**config.mk**
```make
export PLATFORM = ihp-sg13g2
export DESIGN_NAME = fetch_sequencer
export DESIGN_NICKNAME = d
export VERILOG_FILES = /design/src/rtl/fetch_sequencer.sv
export SDC_FILE = /design/constraint.sdc
export NUM_CORES = 1
export LEC_CHECK = 0
export BUFFER_PORTS_ARGS = -buffer_cell sg13g2_buf_2
export CAP_MARGIN = 20
export CELL_PAD_IN_SITES_DETAIL_PLACEMENT = 0
export CELL_PAD_IN_SITES_GLOBAL_PLACEMENT = 2
export CORE_UTILIZATION = 34
export CTS_BUF_LIST = sg13g2_buf_16
export DETAILED_ROUTE_END_ITERATION = 10
export PLACE_DENSITY = 0.94
export SETUP_SLACK_MARGIN = 0.1
export SKIP_CTS_REPAIR_TIMING = 1
export SLEW_MARGIN = 10
export SYNTH_ARGS = -nofsm -noshare
export SYNTH_HDL_FRONTEND = slang
export SYNTH_SLANG_ARGS = --single-unit
```
**constraint.sdc**
```tcl
create_clock -name clk -period 3.2 [get_ports clk]
set_input_delay 0.64 -clock clk [delete_from_list [all_inputs] [get_ports clk]]
set_output_delay 0.64 -clock clk [all_outputs]
set_load 0.005 [all_outputs]
```
**src/rtl/fetch_sequencer.sv**
```systemverilog
// Multi-cycle fetch/sequence controller: fetches from a fixed-latency BRAM port,
// holds the instruction, hands it to the datapath and steps the PC on completion.
module fetch_sequencer #(
   parameter int unsigned            ADDR_W   = 16,
   parameter int unsigned            INSTR_W  = 16,
   parameter int unsigned            DISP_W   = 8,
   parameter int unsigned            MEM_LAT  = 1,
   parameter logic [ADDR_W-1:0]      RESET_PC = '0
) (
   input  logic                clk,
   input  logic                reset,
   output logic                mem_en,
   output logic [ADDR_W-1:0]   mem_addr,
   input  logic [INSTR_W-1:0]  mem_rdata,
   output logic [INSTR_W-1:0]  instr,
   output logic                instr_valid,
   input  logic                exec_done,
   input  logic                stall,
   input  logic                br_take,
   input  logic [DISP_W-1:0]   br_disp,
   input  logic                jmp_take,
   input  logic [ADDR_W-1:0]   jmp_addr,
   input  logic                halt_req,
   input  logic                resume,
   output logic                halted,
   output logic [ADDR_W-1:0]   pc,
   output logic [15:0]         retired,
   output logic [2:0]          state
);

   localparam int unsigned LAT_W = 3;
   localparam int unsigned RET_W = 16;

   typedef enum logic [2:0] {
      ST_FETCH  = 3'd0,
      ST_WAIT   = 3'd1,
      ST_DECODE = 3'd2,
      ST_EXEC   = 3'd3,
      ST_HALT   = 3'd4
   } state_e;

   state_e              state_q, state_d;
   logic [ADDR_W-1:0]   pc_q, pc_d;
   logic [INSTR_W-1:0]  instr_q, instr_d;
   logic [RET_W-1:0]    retired_q, retired_d;
   logic [LAT_W-1:0]    lat_q, lat_d;

   logic                done_c;
   logic [ADDR_W-1:0]   disp_ext_c;
   logic [ADDR_W-1:0]   pc_next_c;

   // Completion target: jump beats branch beats sequential step, all modulo 2^ADDR_W.
   always_comb begin
      done_c     = exec_done && !stall;
      disp_ext_c = ADDR_W'($signed(br_disp));
      if (jmp_take) begin
         pc_next_c = jmp_addr;
      end else if (br_take) begin
         pc_next_c = pc_q + disp_ext_c;
      end else begin
         pc_next_c = pc_q + ADDR_W'(1);
      end
   end

   always_ff @(posedge clk) begin
      if (reset) begin
         state_q   <= ST_FETCH;
         pc_q      <= RESET_PC;
         instr_q   <= '0;
         retired_q <= '0;
         lat_q     <= '0;
      end else begin
         state_q   <= state_d;
         pc_q      <= pc_d;
         instr_q   <= instr_d;
         retired_q <= retired_d;
         lat_q     <= lat_d;
      end
   end

   always_comb begin
      state_d   = state_q;
      pc_d      = pc_q;
      instr_d   = instr_q;
      retired_d = retired_q;
      lat_d     = lat_q;
      case (state_q)
         ST_FETCH: begin
            lat_d   = LAT_W'(MEM_LAT);
            state_d = ST_WAIT;
         end
         ST_WAIT: begin
            // Read data is valid on the last WAIT cycle; capture it at that edge.
            if (lat_q <= LAT_W'(1)) begin
               instr_d = mem_rdata;
               lat_d   = '0;
               state_d = ST_DECODE;
            end else begin
               lat_d = lat_q - LAT_W'(1);
            end
         end
         ST_DECODE: begin
            state_d = ST_EXEC;
         end
         ST_EXEC: begin
            if (done_c) begin
               pc_d      = pc_next_c;
               retired_d = retired_q + RET_W'(1);
               state_d   = halt_req ? ST_HALT : ST_FETCH;
            end
         end
         ST_HALT: begin
            if (resume) begin
               state_d = ST_FETCH;
            end
         end
         default: begin
            state_d = ST_FETCH;
         end
      endcase
   end

   // Strobes are state decodes, forced low while reset is held.
   always_comb begin
      mem_en      = (state_q == ST_FETCH)  && !reset;
      instr_valid = (state_q == ST_DECODE) && !reset;
      halted      = (state_q == ST_HALT)   && !reset;
      mem_addr    = pc_q;
      instr       = instr_q;
      pc          = pc_q;
      retired     = retired_q;
      state       = state_q;
   end

endmodule

```
==> qor.yml, run 1 <==
clocking:
  htreeDepth: 3
  cts_buffer_depth: 2
  root_buffer: "buf_16"
  cts.sinks: 54
  numCtsBuffers: 9
  tritoncts: "done"
  clk_latency_ps: 170
  clkSlewWorstSetupHoldPaths_ps: 20
floorplanning:
  io_pins: 118
  fp-row-count: 35
  die_area_um2: 28600
  die_h_um: 169.1
  taps: 0
  core-area_um2: 17650
  initial_core_util_pct: 34.64
  die_w_um: 169.1
global_routing:
  grt_util_all_layers_pct: 6.490
  grt_util_metal3_pct: 9.918
  top_usage_layer: "Metal2"
  grt_pass1_wl_um: 21490
  grt_max_degree: 9
  grt_pass1_vias: 3414
  metal4_usage_pct: 0
  use_metal2_pct: 16.81
  antenna_found_initial: 0
  grt_overflow: 0
finish:
  layout_commonest_cell: "buf_2"
  fin_util_pct: 44.85
  mostFrequentLayoutCells: "117 x buf_2, 65 x nand2_1, 54 x dfrbpq_1, 54 x tiehi, 48 x a21oi_1"
  drive_gt1_share_pct: 21.04
  nets: 661
  area_growth_pct: 29.50
  antenna_cells: 0
synth:
  yosys.area.top_type: "dfrbpq_1"
  ys_seq_area_share_pct: 43.27
  synth_area_um2: 6115
  yosys-top-cells-area: "dfrbpq_1 43%, nand2_1 7.7%, a21oi_1 7.1%"
  ys_warn_count: 1
  synth_cell_types: 31
  ys_seq_elements: 54
  avgSynthCellArea_um2: 13.96
  yosysTopAreaCellShare_pct: 43.27
  synth_cells: 438
drt:
  wirelength_um: 13620
  wl_metal4_um: 90
  drtPass1Iterations: 4
  metal3_wirelength_um: 5842
  ant_nets: 0
  drc_errors: 0
  drt_iter0_drc: 124
  wl_per_cell_um: 22.22
  wl_metal2_um: 7686
  vias_per_cell: 5.424
  vias: 3325
pwr:
  ir_drop_v: 0.004244
  fin_total_pwr_uw: 1694
  power_density_nw_per_um2: 214.0
  p_leak_uw: 0.6406
sta:
  slew_violations: 0
  setup_tns_ps: 0
  drv_fanout: 0
  relSlewSlack_pct: 86.41
  fin_skew_ps: 4.792
  hold_viol_final: 0
  worst_pin_slew_ps: 340.8
  max_freq_mhz: 451.0
  min_period_over_period_pct: 69.29
  rsz0062_at_grt: "false"
  setup_violations: 0
  final.min_clock_period_ps: 2217
worst_setup_path:
  startpoint_type: "input pin"
  crit_slowest_cell: "nand4_1"
  cp.required_ps: 3240
  arrival_ps: 2250
  path_max_fanout: 8
  max_stage_delay_ps: 340
  end_kind: "flop"
  setup.worst_path.class: "input pin to flop"
  cp_cell_sequence: "buf_2 > or2_1 > a221oi_1 > o21ai_1 > a22oi_1 > nand4_1 > o21ai_1 > a22oi_1 > nand2b_1 > a21oi_1"
status:
  status: "complete, no violations"
hold_path:
  hold_path.class: "flop to flop"
placement:
  io_buffer_count: 117
  dp_hpwl_um: 11020
  place_congestion: 0.5320
job:
  cap_viol_max_count: 0
==> sequential cells by signal, summed over array words and instances (netlist names) <==
register,cells
instr,16
state,3
retired,16
lat_q,3
mem_addr,16
==> report_power, final <==
part           internal [uW]  switching, uW  total (uW)
Combinational           59.2           77.1         136
Clock                    411            197         608
Sequential               940           10.0         950
Total                   1410            284        1690
==> synthesized netlist by cell type, drive strengths merged <==
master   n
or2     10
xnor2   11
o21ai   44
or4      3
tiehi    1
and3     6
dfrbpq  54
nand3b   3
mux2     2
xor2     8
inv      9
a21oi   48
and4     1
and2     9
nor4     5
nor2    45
a21o     7
nand2   65
nor2b    5
nor3    13
buf     41
a221oi   4
a22oi   13
nand2b  15
nand3   13
nand4    3
==> worst paths after layout <==
check | start | end | slack [ps] | depth (start not counted)
setup / recovery | br_disp[4] | mem_addr[14] | 980 | 10
hold / removal | instr[12] | instr[12] | 290 | 2
setup reg to reg | mem_addr[1] | mem_addr[14] | 1260 | 10
hold reg to reg | instr[12] | instr[12] | 290 | 2
==> logic make-up (layout without fill, tap and decap cells) <==
group	after synthesis	count (layout)	synth area share [%]
multiplexers	2	2	0.5935
buffers and inverters	50	172	5.965
AND/OR/NAND/NOR	196	196	27.18
other	1	54	0.1187
AO/OA/AOI/OAI	116	116	18.36
flip-flops	54	54	43.27
XOR/XNOR	19	19	4.511
==> stage by stage <==
step / cell area, um^2 / hold WS [ps] / std cells / setup WS (ps)
floorplan: 6499 / 274.9 / 491 / 1149
global placement: 7499 / 286.0 / 602 / 871.2
detailed placement: 7499 / 289.4 / 602 / 790.4
CTS: 7918 / 296.4 / 613 / 970.4
global route: 7918 / 316.2 / 613 / 756.9
finish: 7918 / 292.8 / 613 / 982.7
==> layer usage <==
layer / part of all wire [%] / vias to the layer above
Metal4: 0.66 / 0
Metal3: 43 / 40
Metal1: - / 1821
Metal5: 0 / -
Metal2: 56 / 1464
==> critical path: cells and delay by family <==
kind	cells	cell delay, ps
AOI/OAI and AO/OA	6	970
and+or+nand+nor	3	560
buffers and inverters	1	90
==> cell type report <==
cell class | count | area (um^2)
fill | 1121 | 9736
inverter | 9 | 48.99
timing repair buffer | 152 | 1315
clock inverter | 2 | 10.89
sequential | 54 | 2645
tie | 54 | 391.9
multi-input combinational | 333 | 3097
clock buffer | 9 | 408.2
No activity file was read; power rests on OpenSTA's default activity.
==> run 2, diff against run 1 <==
Settings changed: ABC_AREA set to 1, CORE_UTILIZATION 34 to 28, PLACE_DENSITY 0.94 to 0.85.
Clock period 3.2 ns to 1.82 ns, I/O delays scaled along.
==> run 2 against run 1 <==
Compared with the run above:
- the flow now finishes with violations (setup timing)
- critical path depth rose by 25
- non-clock buffer count rose by 88
- die area rose by 10%
- global-route usage fell by 0.79 points
- clock power rose by 79%
- utilization fell by 2.3 points
- worst hold slack got worse by 10 ps
- highest routed layer unchanged
==> qor.yml, run 2 <==
status:
  status: "finished with violations"  # was complete, no violations
  violations: "setup timing"
sta:
  slew_violations: 0  # unchanged
  setup_ws_ps: -134.2  # was 982.7 ps
  min_period_over_period_pct: 107.4
  rsz0062_at_grt: "true"  # was false
  final.min_clock_period_ps: 1954
  fin_hold_ws_ps: 282.8  # was 292.8 ps
  max_freq_mhz: 511.7
  fin_skew_ps: 2.475  # was 4.792 ps
  hold_viol_final: 0  # unchanged
  relSlewSlack_pct: 90.08  # was 86.41%
  worst_pin_slew_ps: 248.8  # was 340.8 ps
  setup_violations: 5  # was 0
  drv_fanout: 0  # unchanged
drt:
  wirelength_um: 13850  # was 13620 um
  drt_iter0_drc: 148  # was 124
  drc_errors: 0  # unchanged
  vias_per_cell: 4.737  # was 5.424
  vias: 3259  # was 3325
  wl_per_cell_um: 20.14  # was 22.22 um
  drtPass1Iterations: 4  # unchanged
  ant_nets: 0  # unchanged
worst_setup_path:
  setup.worst_path.class: "input pin to flop"  # unchanged
  reg2reg_slack_ps: -120  # was 1260 ps
  cp-startpoint: "stall"  # was br_disp[4]
  r2r-start: "state[0]"  # was mem_addr[1]
  max_stage_delay_ps: 120  # was 340 ps
  startpoint_type: "input pin"  # unchanged
  endpoint: "retired[15]"  # was mem_addr[14]
  r2r_end: "retired[15]"  # was mem_addr[14]
  cp.required_ps: 1850  # was 3240 ps
  crit_slowest_cell: "nand2b_2"  # was nand4_1
  path_max_fanout: 3  # was 8
  reg2reg_depth: 36  # was 10
  end_kind: "flop"  # unchanged
  arrival_ps: 1990  # was 2250 ps
finish:
  fin_util_pct: 42.50  # was 44.85%
  area_growth_pct: 48.67  # was 29.50%
  final_cells: 688  # was 613
  nets: 736  # was 661
  antenna_cells: 0  # unchanged
  layout_commonest_cell: "buf_2"  # unchanged
  final_cell_area_um2: 8446  # was 7918 um^2
  drive_gt1_share_pct: 28.92  # was 21.04%
  nFillCells: 1282  # was 1121
  mostFrequentLayoutCells: "122 x buf_2, 116 x buf_1, 54 x tiehi"  # was 117 x buf_2, 65 x nand2_1, 54 x dfrbpq_1, 54 x tiehi, 48 x a21oi_1
synth:
  synthFlopType: "dfrbpq_1"  # unchanged
  yosysMostFrequentCell: "a21oi_1"  # was nand2_1
  synthMuxAreaShare_pct: 0  # was 0.5935%
  ys_seq_area_share_pct: 46.57  # was 43.27%
  synth_area_um2: 5681  # was 6115 um^2
  yosys-top-cells-area: "dfrbpq_1 47%, a21oi_1 9.6%, o21ai_1 7.0%"  # was dfrbpq_1 43%, nand2_1 7.7%, a21oi_1 7.1%
  avgSynthCellArea_um2: 13.66  # was 13.96 um^2
  synth_cell_types: 31  # unchanged
  ys_warn_count: 1  # unchanged
  yosysTopAreaCellShare_pct: 46.57  # was 43.27%
  yosys.area.top_type: "dfrbpq_1"  # unchanged
  synth-simple-area-share_pct: 21.91  # was 27.18%
  ys_seq_elements: 54  # unchanged
  synth_comb_area_leader: "simple AND/OR/NAND/NOR gates"  # unchanged
  synth_cells: 416  # was 438
  synth_common_cells: "60 x a21oi_1, 54 x dfrbpq_1, 46 x nand2_1"  # was 65 x nand2_1, 54 x dfrbpq_1, 48 x a21oi_1
  synthXorXnorAreaFrac_pct: 2.811  # was 4.511%
  synth_compound_area_share_pct: 17.76  # was 18.36%
global_routing:
  grt_overflow: 0  # unchanged
  grt_max_degree: 9  # unchanged
  grt_pass1_vias: 3217  # was 3414
  grt_util_metal3_pct: 9.383  # was 9.918%
  use_metal2_pct: 13.85  # was 16.81%
  grt_util_all_layers_pct: 5.696  # was 6.490%
  metal4_usage_pct: 0  # unchanged
  top_usage_layer: "Metal2"  # unchanged
  antenna_found_initial: 0  # unchanged
  grt_pass1_wl_um: 20480  # was 21490 um
pwr:
  pwr-share-comb_pct: 8.5  # was 8.0%
  fin_total_pwr_uw: 3029  # was 1694 uW
  ir_drop_v: 0.005091  # was 0.004244 V
  sw_frac_of_total_pct: 17.21  # was 16.76%
  clkPwrFrac_pct: 35.9  # about the same
  p_leak_uw: 0.7542  # was 0.6406 uW
  power_density_nw_per_um2: 358.6  # was 214.0 nW/um^2
  p_int_uw: 2507  # was 1410 uW
  p_sw_uw: 521.4  # was 284.0 uW
  p_seq_share_pct: 55.6  # was 56.1%
floorplanning:
  die_h_um: 177.4  # was 169.1 um
  fp-row-count: 37  # was 35
  initial_core_util_pct: 28.59  # was 34.64%
  die_w_um: 177.4  # was 169.1 um
  die_area_um2: 31490  # was 28600 um^2
  taps: 0  # unchanged
  io_pins: 118  # unchanged
  core-area_um2: 19870  # was 17650 um^2
clocking:
  cts.sinks: 54  # unchanged
  root_buffer: "buf_16"  # unchanged
  clkSlewWorstSetupHoldPaths_ps: 20  # about the same
  tritoncts: "done"  # unchanged
  cts_buffer_depth: 2  # unchanged
  htreeDepth: 3  # unchanged
  clk_latency_ps: 160  # was 170 ps
  numCtsBuffers: 9  # unchanged
placement:
  post_dp_cell_area_um2: 7644  # was 7499 um^2
  io_buffer_count: 117  # unchanged
  place_congestion: 0.5109  # was 0.5320
  dpl.cell_count: 649  # was 602
  dp_hpwl_um: 11120  # was 11020 um
job:
  cap_viol_max_count: 0  # unchanged
hold_path:
  hold_path.class: "flop to flop"  # unchanged
  whs_path_depth: 2  # unchanged
-- run 2: changes by cell type in the layout (fill, tap and decap cells not counted), sizes merged, moves of 6 or more --
| cell | previous run | this run |
|---|---|---|
| buf | 161 | 249 |
| inv | 11 | 61 |
| a21oi | 48 | 60 |
| a22oi | 13 | 1 |
| nand2 | 65 | 54 |
| or2 | 10 | 0 |
| nand2b | 15 | 7 |
| nor3 | 13 | 20 |
| xor2 | 8 | 1 |
| and2 | 9 | 3 |
-- run 2: worst max-delay path, delay by kind of cell --
kind            cells  cell delay, ps
buf+inv            16             620
simple gates       17             880
compound gates      2             140
-- run 2: power by group through the flow --
stage	combinational, uW	clock (uW)	sequential (uW)
floorplan	121	0	1700
global placement	245	0	1690
detailed placement	248	0	1700
finish	259	1090	1680
global route	292	1160	1690
CTS	249	1120	1680
-- run 2: per-stage QoR --
stage / TNS, ps / setup slack (ps)
final: -401.7 / -134.2
after global routing: -1850 / -285.8
after CTS: -357.1 / -132.8
after detailed placement: -1792 / -271.8
after global placement: -1483 / -215.1
after floorplan: -443.9 / -213.3
-- run 2: cells by family (layout without fill, tap and decap cells) --
kind of cell,count (synthesis),in the layout
xor gates and xnor gates,11,11
AOI/OAI and AO/OA,109,109
buffers and inverters,91,310
other,1,54
and+or+nand+nor,150,150
DFF,54,54
-- run 2: final cells by class --
cell class	instances	area [um^2]	share of cell area [%]
inverter	59	372.0	4.404
sequential	54	2649	31.36
clock buffer	9	408.2	4.834
tie	54	391.9	4.640
timing repair buffer	240	2039	24.15
clock inverter	2	10.89	0.1289
multi-input combinational	270	2575	30.48
-- run 2: metal layers --
| metal | routed length [um] | up-vias |
|---|---|---|
| Metal4 | 92 | 0 |
| Metal2 | 7608 | 1367 |
| Metal3 | 6153 | 18 |
| Metal1 | - | 1874 |
| Metal5 | 0 | - |
-- run 2: worst min-delay path by stage --
stage | start | to | slack, ps
2_1_floorplan | lat_q[2] | lat_q[2] | 260
3_3_place_gp | instr[15] | instr[15] | 270
3_5_place_dp | instr[7] | instr[7] | 280
4_1_cts | instr[7] | instr[7] | 280
5_1_grt | lat_q[2] | lat_q[2] | 300
6_report | instr[6] | instr[6] | 280
